--- config.mk ---
export PLATFORM = asap7
export DESIGN_NAME = traverse_addr_gen
export DESIGN_NICKNAME = d
export VERILOG_FILES = /design/src/rtl/traverse_addr_gen.sv
export SDC_FILE = /design/constraint.sdc
export NUM_CORES = 1
export LEC_CHECK = 0
export BUFFER_PORTS_ARGS = -buffer_cell BUFx2_ASAP7_75t_R
export CORE_MARGIN = 0.5
export CORE_UTILIZATION = 26
export CORNER = BC
export DETAILED_ROUTE_END_ITERATION = 16
export PLACE_DENSITY_LB_ADDON = 0.3
export SYNTH_ARGS = -nofsm -noshare
export SYNTH_HDL_FRONTEND = slang
export SYNTH_SLANG_ARGS = --single-unit
--- constraint.sdc ---
# times in ps, capacitances in fF
create_clock -name clk -period 330 [get_ports clk]
set_clock_uncertainty 20 [all_clocks]
set_input_delay 49.5 -clock clk [delete_from_list [all_inputs] [get_ports clk]]
set_output_delay 49.5 -clock clk [all_outputs]
set_load 1 [all_outputs]
--- src/rtl/traverse_addr_gen.sv ---
// traverse_addr_gen
//   Walks a width x height element grid, producing one source read address
//   per GET_DATA phase and one destination write address per WRITE_BACK phase
//   of the accelerator's phase controller. Indices advance once per
//   WRITE_BACK, so each element costs one full phase pass.
//
// Build option:
//   TRAVERSE_STRIDE_EN  when defined, adds the cfg_stride port and uses it as
//                       the row step. When undefined, the row step is the
//                       latched width, which packs the rows densely.
//
// Ports:
//   clk, rst_n          clock, synchronous active-low reset
//   start               launch request, ignored while busy
//   state[2:0]          accelerator phase code
//   cfg_src_base/dst    buffer base addresses, latched at launch
//   cfg_width/height    grid dimensions, latched at launch
//   cfg_stride          row step (TRAVERSE_STRIDE_EN only)
//   rd_en/rd_addr       source read strobe and address
//   wr_en/wr_addr       destination write strobe and address
//   cur_x/cur_y         registered column/row index
//   busy                traversal in progress
//   finish              one-cycle completion pulse
module traverse_addr_gen #(
  parameter int ADDR_W = 16,
  parameter int DIM_W  = 8
) (
  input  logic              clk,
  input  logic              rst_n,
  input  logic              start,
  input  logic [2:0]        state,
  input  logic [ADDR_W-1:0] cfg_src_base,
  input  logic [ADDR_W-1:0] cfg_dst_base,
  input  logic [DIM_W-1:0]  cfg_width,
  input  logic [DIM_W-1:0]  cfg_height,
`ifdef TRAVERSE_STRIDE_EN
  input  logic [ADDR_W-1:0] cfg_stride,
`endif
  output logic              rd_en,
  output logic [ADDR_W-1:0] rd_addr,
  output logic              wr_en,
  output logic [ADDR_W-1:0] wr_addr,
  output logic [DIM_W-1:0]  cur_x,
  output logic [DIM_W-1:0]  cur_y,
  output logic              busy,
  output logic              finish
);

  typedef enum logic [2:0] {
    PH_IDLE       = 3'b000,
    PH_GET_PARAM  = 3'b001,
    PH_GET_DATA   = 3'b010,
    PH_EX         = 3'b011,
    PH_WRIT_PRE   = 3'b100,
    PH_WRITE_BACK = 3'b101,
    PH_DONE       = 3'b110
  } phase_e;

  logic [DIM_W-1:0]  x_q, y_q;
  logic [DIM_W-1:0]  width_q, height_q;
  logic [ADDR_W-1:0] src_row_q, dst_row_q;
  logic [ADDR_W-1:0] row_step;
  logic              busy_q, finish_q;
  logic              is_wb, last_col, last_row;

`ifdef TRAVERSE_STRIDE_EN
  logic [ADDR_W-1:0] stride_q;
  assign row_step = stride_q;
`else
  assign row_step = ADDR_W'(width_q);
`endif

  assign is_wb    = (state == PH_WRITE_BACK);
  assign last_col = (x_q == width_q  - DIM_W'(1));
  assign last_row = (y_q == height_q - DIM_W'(1));

  always_ff @(posedge clk) begin
    if (!rst_n) begin
      busy_q    <= 1'b0;
      finish_q  <= 1'b0;
      x_q       <= '0;
      y_q       <= '0;
      src_row_q <= '0;
      dst_row_q <= '0;
      width_q   <= '0;
      height_q  <= '0;
`ifdef TRAVERSE_STRIDE_EN
      stride_q  <= '0;
`endif
    end else begin
      finish_q <= 1'b0;
      if (!busy_q) begin
        if (start) begin
          width_q   <= cfg_width;
          height_q  <= cfg_height;
`ifdef TRAVERSE_STRIDE_EN
          stride_q  <= cfg_stride;
`endif
          x_q       <= '0;
          y_q       <= '0;
          src_row_q <= cfg_src_base;
          dst_row_q <= cfg_dst_base;
          // An empty grid completes immediately without ever going busy.
          if (cfg_width == '0 || cfg_height == '0) finish_q <= 1'b1;
          else                                     busy_q   <= 1'b1;
        end
      end else if (is_wb) begin
        if (!last_col) begin
          x_q <= x_q + DIM_W'(1);
        end else if (last_row) begin
          // Final element: indices hold their last values.
          busy_q   <= 1'b0;
          finish_q <= 1'b1;
        end else begin
          x_q       <= '0;
          y_q       <= y_q + DIM_W'(1);
          src_row_q <= src_row_q + row_step;
          dst_row_q <= dst_row_q + row_step;
        end
      end
    end
  end

  // Addresses are always driven; only the strobes depend on the phase.
  assign rd_addr = src_row_q + ADDR_W'(x_q);
  assign wr_addr = dst_row_q + ADDR_W'(x_q);
  assign rd_en   = busy_q && (state == PH_GET_DATA);
  assign wr_en   = busy_q && is_wb;
  assign cur_x   = x_q;
  assign cur_y   = y_q;
  assign busy    = busy_q;
  assign finish  = finish_q;

endmodule
## Word-level counts from Yosys, hierarchy flattened

Cells that the tools add are included.

- Flip-flop bits (word level): 66
- Bits in latches: 0
- RAM bits: 0
- Bits in read-only memories: 0
- Output and inout bits: 52
- Logic and storage cells: 65
- Memories kept: 0

- Add/sub/neg operators: 8
- Multipliers: 0
- Divide/modulo/power cells: 0
- Order comparisons: 0
- Equality and inequality tests: 8
- Shifts and indexed selects: 0
- Muxes and demuxes: 31
- Bitwise gates (word level): 1
- Reduce and logical (&&, ||, !) cells: 9

Operators with widths:

| operator | count |
|---|---|
| 16-bit 2-to-1 mux | 10 |
| 8-bit 2-to-1 mux | 9 |
| 16-bit by 8-bit adder with 16-bit output | 4 |
| 8-bit by 1-bit adder with 8-bit output, second input constant | 2 |
| 8-bit == test | 2 |
| 8-bit logical NOT | 2 |
| 8-bit by 1-bit subtractor with 8-bit output, second input constant | 2 |
| 1-bit 2-to-1 mux | 12 |
| 2-bit by 1-bit != test with 1-bit output, second input constant | 2 |
| 4-bit AND reduction | 1 |
| 3-bit by 2-bit == test with 1-bit output, second input constant | 1 |
| 3-bit == test, second input constant | 1 |
| 3-bit != test, second input constant | 1 |
| 3-bit AND reduction | 1 |
| 1-bit logical AND | 2 |
| 2-bit != test, second input constant | 1 |
| 2-bit AND reduction | 1 |
| 2-bit nonzero test | 1 |
| 1-bit logical OR | 1 |
| 1-bit inverter | 1 |

## Logic depth before layout (Yosys ltp)

Gate-level depths: netlist of the first run.

- Depth after elaboration: 6
- Gate-level depth with buffers: 12

## Worst setup path before layout of the first run

No wires, ideal clock.

- Path kind: reg-to-output
- Start: reg x_q[1], in the netlist cur_x[1]
- End: out wr_addr[15]
- Data arrival time: 276.6 ps
- Slack: -16.1 ps
- Stages on the path, launching flop included: 10
- Buffers on the path: 0
- Cell sequence: DFFHQNx1 > INVx1 > FAx1 > MAJx2 > OA221x2 > OR3x1 > OA222x2 > OR4x1 > OR3x1 > XOR2x2

- Word-level cells in the longest chain between the ends: 1

RTL lines:

| item | RTL line | text |
|---|---|---|
| from (decl) | 59 | `logic [DIM_W-1:0] x_q, y_q;` |
| from (signal assigned) | 109 | `x_q <= x_q + DIM_W'(1);` |
| 16-bit by 8-bit adder with 16-bit output | 126 | `assign wr_addr = dst_row_q + ADDR_W'(x_q);` |
| to (decl) | 42 | `output logic [ADDR_W-1:0] wr_addr,` |

No other way between the ends.

## Worst setup path after layout of the first run

- Start: reg x_q[0], in the netlist cur_x[0]
- End: out wr_addr[15]

The elaborated chain is that of the path after synthesis.

==> flow_metrics.tcl, run 1 <==
set metrics [dict create \
    outcome "complete, but fails checks" \
    violations "setup timing" \
    setup_viol 19 \
    fp.dieW_um 18.83 \
    slowest_delay_ps 51 \
    core_area_um2 311.8 \
    dp_worst_setup_slack_ps -4.702 \
    cts.sink_count 66 \
    p_seq_frac 0.393 \
    gp_congestion 0.5493 \
    die_h_um 18.83 \
    vias 6592 \
    sw_frac_of_total 0.3238 \
    hold_viol_final 0 \
    io_buffers 105 \
    worst_slack_ps -56.86 \
    layout_common_cells "BUFx2 (97), BUFx3 (72), DFFHQNx1 (65)" \
    track_usage 0.07062 \
    clock_latency_ps 49 \
    routed_wl_um 2083 \
    layout.cells.non_filler 925 \
    syn2layout_area_growth_pct 19.25 \
    arrival_ps 317 \
    yosysUniqueCellTypes 39 \
    yosys.area.top_type "DFFHQNx1" \
    fin_setup_tns_ps -704.8 \
    grt_pass1_vias 6065 \
    vdd_drop_max_v 0.002137 \
    grt_pass1_wl_um 3152 \
    ys_ff_latch 66 \
    clockRootBuffer "BUFx4" \
    cp_common_cell "OR3x1" \
    drive_gt1_frac 0.5434 \
    hold_path.class "primary input to flip-flop" \
    vias_per_cell 7.126 \
    power.leakage_nw 69.35 \
    max_cap_violations 0 \
    syn_nets 723 \
    power_switching_mw 0.2900 \
    rsz0062_at_grt "yes" \
    worst_slew_pin_slew_ps 161.8 \
    total_power_mw 0.8956 \
    drt_iter0_drc 104 \
    max_slew_margin 0.4945 \
    layout_commonest_cell "BUFx2" \
    ant_nets 0 \
    syn_inst 661 \
    cp-end-kind "primary output" \
    nNetsFinal 852 \
    fillCellCount 1519 \
    cts_tree "done" \
    required_ps 261 \
    cp_max_fo 4 \
    worstPathCellList "NOR2x2, FAx1, MAJx2, OA221x2, OR3x1, OA222x2, OR4x1, OR3x1, XOR2x2, BUFx3" \
    cts_max_level 3 \
    synth_top_area_frac 0.2328 \
    placedCellCount 885 \
    combPwrFrac 0.324 \
    cts.path.max_buffers 2 \
    period_share 1.172 \
    p_clk_frac 0.282 \
    pin_count 106 \
    avgSynthCellArea_um2 0.1250 \
    ys_seq_area_frac 0.2328 \
    dp_hpwl_um 1566 \
    power.density_mw_per_mm2 9087 \
    yosys-top-cells-area "DFFHQNx1 (23%), XNOR2x2 (10%), OA211x2 (5.9%)" \
    cp-start-kind "flip-flop" \
    row_count 65 \
    min_period_ps 386.9 \
    hold_slack_ps 4.076 \
    drc 0 \
    grt-ovfl-total 0 \
    syn_area_um2 82.65 \
    first_pass_iters 2 \
    cts_buffers 9 \
    die-area_um2 354.5 \
    antenna_cells 0 \
    start_util 0.2651 \
    yosys_warnings 1 \
    critPathKind "flip-flop to primary output" \
    internal-power_mw 0.6055 \
    drv_slew 0 \
    wire_per_inst_um 2.252 \
    clk_pin_slew_ps 21 \
    grt_max_degree 50 \
    critPathSlowestCell "DFFHQNx2" \
    max_freq_mhz 2585 \
]
## worst max-delay path: cells and delay by family, from the launching register on
| family | cells | cell delay [ps] |
|---|---|---|
| AO/OA/AOI/OAI | 2 | 52 |
| XOR/XNOR | 1 | 25 |
| adder cells (fa/ha/maj) | 2 | 43 |
| buffers and inverters | 1 | 12 |
| flip-flops | 1 | 51 |
| AND/OR/NAND/NOR | 4 | 84 |
## cell usage after synthesis (all sizes together)
library cell,n
AOI21,9
AO222,1
OA221,3
INV,57
AO211,2
XOR2,19
AO22,2
NAND2,37
AO221,3
BUF,59
AOI211,10
OR4,12
OR3,22
OA211,42
OR2,20
OA31,5
OAI21,16
AO32,16
DFFHQN,66
XNOR2,52
AND2,29
AND5,5
NOR2,24
OA21,28
AO21,33
OR5,6
AND3,22
FA,8
NOR3,4
AOI221,1
OA222,1
MAJ,24
NAND3,3
OA22,6
AND4,14
## through the flow
stage / utilization / cell area, um2
floorplan: - / 82.80
global placement: 0.3025 / 94.32
detailed placement: 0.3025 / 94.32
CTS: 0.3146 / 98.09
global route: 0.3161 / 98.56
finish: 0.3161 / 98.56
## layer usage
layer / global-route usage / wire [um]
M2: 0.1633 / 892
M6: 0 / 0
M7: 0 / 0
M4: 0.01352 / 96
M5: 0.01987 / 56
M3: 0.1448 / 1038
## path summary, 6_finish.rpt
| path | startpoint | endpoint | slack, ps | cells past startpoint |
|---|---|---|---|---|
| max | cur_x[0] | wr_addr[15] | -57 | 10 |
| min | cfg_src_base[14] | src_row_q[14] | 4 | 3 |
| max reg2reg | width_q[0] | src_row_q[7] | 14 | 11 |
| min reg2reg | src_row_q[1] | src_row_q[1] | 21 | 1 |
## final cells by class
cell class	count	area [um2]	share of cell area
clock buffers	11	1.429	0.01450
clock inverters	5	0.4228	0.004290
inverters	57	2.537	0.02574
multi-input cells	479	56.51	0.5734
flip-flops and latches	66	19.26	0.1954
well taps	130	3.791	0.03846
repair buffers	177	14.61	0.1482
## timing repair
item | 4_1_cts | 5_1_grt
pin swaps | 25 | 18
setup buffers | 8 | 5
setup endpoints to repair | 19 | 21
hold endpoints to repair | 11 | 1
resized for setup | 23 | 4
hold buffers | 11 | 1
## kinds of logic after synthesis
logic type                 Yosys count  share of synthesized area
AOI/OAI and AO/OA                  178                     0.2611
buffers and inverters              116                    0.08414
DFF                                 66                     0.2328
xor gates and xnor gates            71                     0.1378
and+or+nand+nor                    198                     0.2263
adders and majority gates           32                    0.05786
## registers in the layout, indices dropped and copies added, names as in the netlist
signal     flops
src_row_q     16
cur_x          8
width_q        8
busy           1
height_q       8
cur_y          8
dst_row_q     16
finish         1
## power by group through the flow
stage                     Combinational, mW  Sequential, mW  Clock, mW
after floorplan                       0.240           0.351          0
after global placement                0.285           0.364          0
after detailed placement              0.286           0.364          0
after CTS                             0.292           0.352      0.255
after global routing                  0.304           0.354      0.265
final                                 0.291           0.352      0.253
Power figures use the tool's default switching activity.
==> run 2: changes to the inputs <==
--- a/config.mk
+++ b/config.mk
@@ -11,6 +11,7 @@
 export CORNER = BC
 export DETAILED_ROUTE_END_ITERATION = 16
 export PLACE_DENSITY_LB_ADDON = 0.3
+export REMOVE_ABC_BUFFERS = 1
 export SYNTH_ARGS = -nofsm -noshare
 export SYNTH_HDL_FRONTEND = slang
 export SYNTH_SLANG_ARGS = --single-unit
==> constraint.sdc (replaced) <==
# times in ps, capacitances in fF
create_clock -name clk -period 373 [get_ports clk]
set_clock_uncertainty 20 [all_clocks]
set_input_delay 55.95 -clock clk [delete_from_list [all_inputs] [get_ports clk]]
set_output_delay 55.95 -clock clk [all_outputs]
set_load 1 [all_outputs]
==> run 2 against run 1 <==
Net effect:
- the flow still finishes with violations (setup timing)
- setup slack better by 31 ps
- design area down 2.0%
- cell count down 2.7%
- critical path depth unchanged
- first-iteration DRC count down 1.9%
- combinational power down 15%
- non-clock buffer count down 24
- sequential share of layout area up 0.39 points
- clock power about the same
- highest routed layer unchanged
==> flow_metrics.tcl, run 2 (synthesis gave the netlist of run 1 again) <==
set metrics [dict create \
    drive_gt1_frac 0.5273 \
    syn2layout_area_growth_pct 16.81 \
    power.leakage_nw 67.30 \
    hold_viol_final 0 \
    grt_pass1_vias 5731 \
    cts_tree "done" \
    worst_slew_pin_slew_ps 127.9 \
    dp_hpwl_um 1504 \
    p_clk_frac 0.308 \
    io_buffers 105 \
    core_area_um2 311.8 \
    ant_nets 0 \
    placedCellCount 868 \
    vias_per_cell 7.152 \
    max_cap_violations 0 \
    cts_buffers 9 \
    cts_hold_buf 0 \
    layout.cells.non_filler 900 \
    wire_per_inst_um 2.240 \
    cp-start-kind "flip-flop" \
    critPathKind "flip-flop to primary output" \
    start_util 0.2651 \
    cts_max_level 3 \
    worstPathCellList "NOR2x1, FAx1, MAJx2, OA221x2, OR3x1, OA222x2, OR4x1, OR3x1, XOR2x2, BUFx3" \
    fillCellCount 1530 \
    path_delay_family "simple AND/OR/NAND/NOR gates" \
    reg_top3 "dst_row_q (16), src_row_q (16)" \
    track_usage 0.06781 \
    max_slew_margin 0.6003 \
    slowest_delay_ps 44 \
    first_pass_iters 2 \
    die_h_um 18.83 \
    grt_pass1_wl_um 3046 \
    max_freq_mhz 2506 \
    final_area_um2 96.55 \
    setup_viol 13 \
    die-area_um2 354.5 \
    cts.path.max_buffers 2 \
    sw_frac_of_total 0.3086 \
    clock_latency_ps 49 \
    fp.dieW_um 18.83 \
    cp_max_fo 3 \
    wl_m3_um 956 \
    power_switching_mw 0.2500 \
    rsz0062_at_grt "yes" \
    cp-end-kind "primary output" \
    critPathSlowestCell "DFFHQNx1" \
    power.density_mw_per_mm2 8389 \
    gp_congestion 0.5278 \
    drt_iter0_drc 102 \
    row_count 65 \
    vdd_drop_max_v 0.002377 \
    antenna_cells 0 \
    clk_pin_slew_ps 20 \
    cp_common_cell "OR3x1" \
    min_period_ps 399.0 \
    combPwrFrac 0.306 \
    hold_path.class "primary input to flip-flop" \
    layout_common_cells "BUFx2 (93), DFFHQNx1 (66), BUFx3 (55)" \
    drc 0 \
    top_layer_used "M5" \
    crit_buf_inv 1 \
    vias 6437 \
    routed_wl_um 2016 \
    placed_cell_area_um2 92.47 \
    cts.sink_count 66 \
    violations "setup timing" \
    period_share 1.070 \
    arrival_ps 323 \
    pin_count 106 \
    worst_slack_ps -26.00 \
    p_seq_frac 0.385 \
    grt-ovfl-total 0 \
    wl_m4_um 128 \
    nNetsFinal 828 \
    layout_commonest_cell "BUFx2" \
    outcome "complete, but fails checks" \
    wl_m2_um 881 \
    clockRootBuffer "BUFx4" \
    drv_slew 0 \
    required_ps 297 \
    grt_max_degree 50 \
    internal-power_mw 0.5599 \
]
run 2: changes by cell type in the layout (fill, tap and decap cells not counted), sizes merged:
| cell | change |
|---|---|
| BUF | -24 |
| INV | -1 |
run 2: final timing paths:
check / startpoint / end / slack, ps / cells after the start
worst max-delay path: cur_x[0] / wr_addr[15] / -26 / 10
worst min-delay path: cfg_width[3] / width_q[3] / 7 / 2
worst max register to register: height_q[0] / dst_row_q[2] / 42 / 8
worst min register to register: src_row_q[1] / src_row_q[1] / 20 / 1
run 2: what timing repair did:
item / in CTS / in global routing
setup buffers: 10 / 8
pin swaps: 26 / 17
setup endpoints to repair: 16 / 16
resized for setup: 17 / 4
run 2: power groups by stage:
stage | registers (mW) | clock network [mW] | logic (mW)
after floorplan | 0.331 | 0 | 0.179
after global placement | 0.322 | 0 | 0.245
after detailed placement | 0.322 | 0 | 0.245
after CTS | 0.312 | 0.255 | 0.249
after global routing | 0.314 | 0.262 | 0.259
final | 0.312 | 0.250 | 0.248
run 2: worst register-to-register path: stages (launching register included):
cell and delay [ps]:
DFFHQNx1 63, AND5x2 38, AND5x1 32, OR4x1 16, AND4x1 28, AOI211x1 12
BUFx6f 26, OA211x2 76, AOI211x1 11
run 2: routing by layer:
layer,global-route usage,vias up
M1,-,2520
M3,0.1314,276
M6,0,0
M2,0.1594,3580
M4,0.02267,61
M5,0.01635,0
M7,0,-
run 2: metrics by stage:
stage | worst slack, ps | power, mW | TNS [ps] | util | hold WS [ps]
after floorplan | -220.8 | 0.5100 | -8077 | - | 19.04
after global placement | 12.30 | 0.5672 | 0 | 0.2966 | 20.32
after detailed placement | 10.95 | 0.5673 | 0 | 0.2966 | 20.11
after CTS | -29.00 | 0.8156 | -232.5 | 0.3075 | 4.449
after global routing | -35.95 | 0.8347 | -373.7 | 0.3097 | 3.344
final | -26.00 | 0.8100 | -219.1 | 0.3097 | 6.679
run 2: cell type report:
| cell class | instances | area, um2 | area share |
|---|---|---|---|
| Multi-Input combinational cell | 479 | 56.51 | 0.5853 |
| Sequential cell | 66 | 19.25 | 0.1993 |
| Timing Repair Buffer | 153 | 12.32 | 0.1276 |
| Tap cell | 130 | 3.791 | 0.03926 |
| Inverter | 57 | 2.537 | 0.02628 |
| Clock buffer | 11 | 1.793 | 0.01857 |
| Clock inverter | 4 | 0.3499 | 0.003624 |
==> run 3: changes to the inputs <==
--- a/config.mk
+++ b/config.mk
@@ -11,7 +11,6 @@
 export CORNER = BC
 export DETAILED_ROUTE_END_ITERATION = 16
 export PLACE_DENSITY_LB_ADDON = 0.3
-export REMOVE_ABC_BUFFERS = 1
 export SYNTH_ARGS = -nofsm -noshare
 export SYNTH_HDL_FRONTEND = slang
 export SYNTH_SLANG_ARGS = --single-unit
==> constraint.sdc (replaced) <==
# times in ps, capacitances in fF
create_clock -name clk -period 455 [get_ports clk]
set_clock_uncertainty 20 [all_clocks]
set_input_delay 68.25 -clock clk [delete_from_list [all_inputs] [get_ports clk]]
set_output_delay 68.25 -clock clk [all_outputs]
set_load 1 [all_outputs]
==> run 3 against run 2 <==
Net effect:
- the run now ends clean
- worst hold slack improved by 11 ps
- first-iteration DRC count increased by 42%
- via count decreased by 2.3%
- non-clock buffer count decreased by 39
- critical endpoint unchanged
- largest cell class unchanged
==> flow_metrics.tcl, run 3 (synthesis gave the netlist of run 1 again) <==
set metrics [dict create \
    total_power_mw 0.6624 \
    internal-power_mw 0.4583 \
    layout_commonest_cell "BUFx2" \
    power_switching_mw 0.2041 \
    max_cap_violations 0 \
    fin_setup_tns_ps 0 \
    final_area_um2 92.73 \
    cts.path.max_buffers 2 \
    hold_path.class "primary input to flip-flop" \
    die-area_um2 354.5 \
    cts.sink_count 66 \
    worst_slew_pin_slew_ps 144.2 \
    grt_pass1_wl_um 3051 \
    nNetsFinal 789 \
    clockRootBuffer "BUFx4" \
    critPathSlowestCell "DFFHQNx1" \
    power.density_mw_per_mm2 7144 \
    cp-end-kind "primary output" \
    drv_slew 0 \
    cts_max_level 3 \
    min_period_ps 438.0 \
    syn2layout_area_growth_pct 12.19 \
    cp_max_fo 6 \
    hold_slack_ps 17.89 \
    combPwrFrac 0.286 \
    cts_resized 0 \
    required_ps 367 \
    vdd_drop_max_v 0.001784 \
    drc 0 \
    reg_top3 "dst_row_q (16), src_row_q (16)" \
    cts_hold_buf 0 \
    cp-start-kind "flip-flop" \
    period_share 0.9627 \
    track_usage 0.06784 \
    setup_viol 0 \
    max_slew_margin 0.5493 \
    row_count 65 \
    wl_m4_um 110 \
    pin_count 106 \
    grt_max_degree 53 \
    outcome "finished, final reports clean" \
    routed_wl_um 1974 \
    hold_viol_final 0 \
    cts_setup_buffers 0 \
    grt-ovfl-total 0 \
    wl_m2_um 861 \
    slowest_delay_ps 50 \
    p_seq_frac 0.396 \
    final_core_util 0.2974 \
    ant_nets 0 \
    cp_common_cell "OR3x1" \
    wl_m3_um 948 \
    wire_per_inst_um 2.290 \
    dp_hpwl_um 1464 \
    max_freq_mhz 2283 \
    clk_pin_slew_ps 20 \
    arrival_ps 350 \
    core_area_um2 311.8 \
    vias 6290 \
    cts_buffers 9 \
    gp_congestion 0.5499 \
    rsz0062_at_grt "no" \
    io_buffers 105 \
    placed_cell_area_um2 90.48 \
    die_h_um 18.83 \
    grt_pass1_vias 5827 \
    power.leakage_nw 61.05 \
    start_util 0.2651 \
    first_pass_iters 3 \
    cts_tree "done" \
    critPathKind "flip-flop to primary output" \
    layout_common_cells "BUFx2 (105), DFFHQNx1 (66), INVx1 (56)" \
    clock_latency_ps 49 \
    p_clk_frac 0.318 \
    drive_gt1_frac 0.4986 \
    drt_iter0_drc 145 \
    vias_per_cell 7.297 \
    sw_frac_of_total 0.3081 \
    worstPathCellList "INVx2, FAx1, MAJx2, OA221x2, OR3x1, OA222x2, OR4x1, OR3x1, XOR2x2, BUFx2" \
    antenna_cells 0 \
    fp.dieW_um 18.83 \
]
-- run 3: critical path, delay by kind of cell, from the launching register on --
family	cells	cell delay, ps
simple gates	3	83
flops	1	50
xor+xnor	1	25
buf+inv	2	34
fa+ha+maj	2	50
compound gates	2	55
-- run 3: area by class of cell --
class                           count  area (um2)
Inverter                           57       2.508
Fill cell                        1477       219.1
Sequential cell                    66       19.25
Clock inverter                      3      0.2916
Tap cell                          130       3.791
Multi-Input combinational cell    479       56.45
Timing Repair Buffer              114       8.500
Clock buffer                       13       1.939
-- run 3: metrics by stage --
step | std cells | setup WS (ps)
final | 862 | 16.98
after global routing | 862 | 5.483
after CTS | 862 | 5.790
after detailed placement | 846 | 62.63
after global placement | 846 | 64.73
after floorplan | 661 | 90.11
-- run 3: path summary, 6_finish.rpt --
path,startpoint,slack (ps),endpoint,cells after the start
max,cur_x[1],17,wr_addr[15],10
min,cfg_height[2],18,height_q[2],2
max reg2reg,width_q[3],106,dst_row_q[14],7
min reg2reg,dst_row_q[1],21,dst_row_q[1],1
-- run 3: power groups by stage --
stage          registers (mW)  clock network, mW  logic, mW
2_1_floorplan           0.255                  0      0.174
3_3_place_gp            0.270                  0      0.191
3_5_place_dp            0.270                  0      0.191
4_1_cts                 0.262              0.215      0.191
5_1_grt                 0.264              0.221      0.199
6_report                0.262              0.211      0.190
-- run 3: per-layer routing --
layer,track usage,vias to the layer above,share of wire
M4,0.01897,69,0.056
M6,0,0,0
M7,0,-,0
M2,0.1589,3486,0.44
M3,0.1347,291,0.48
M1,-,2444,-
M5,0.01658,0,0.026
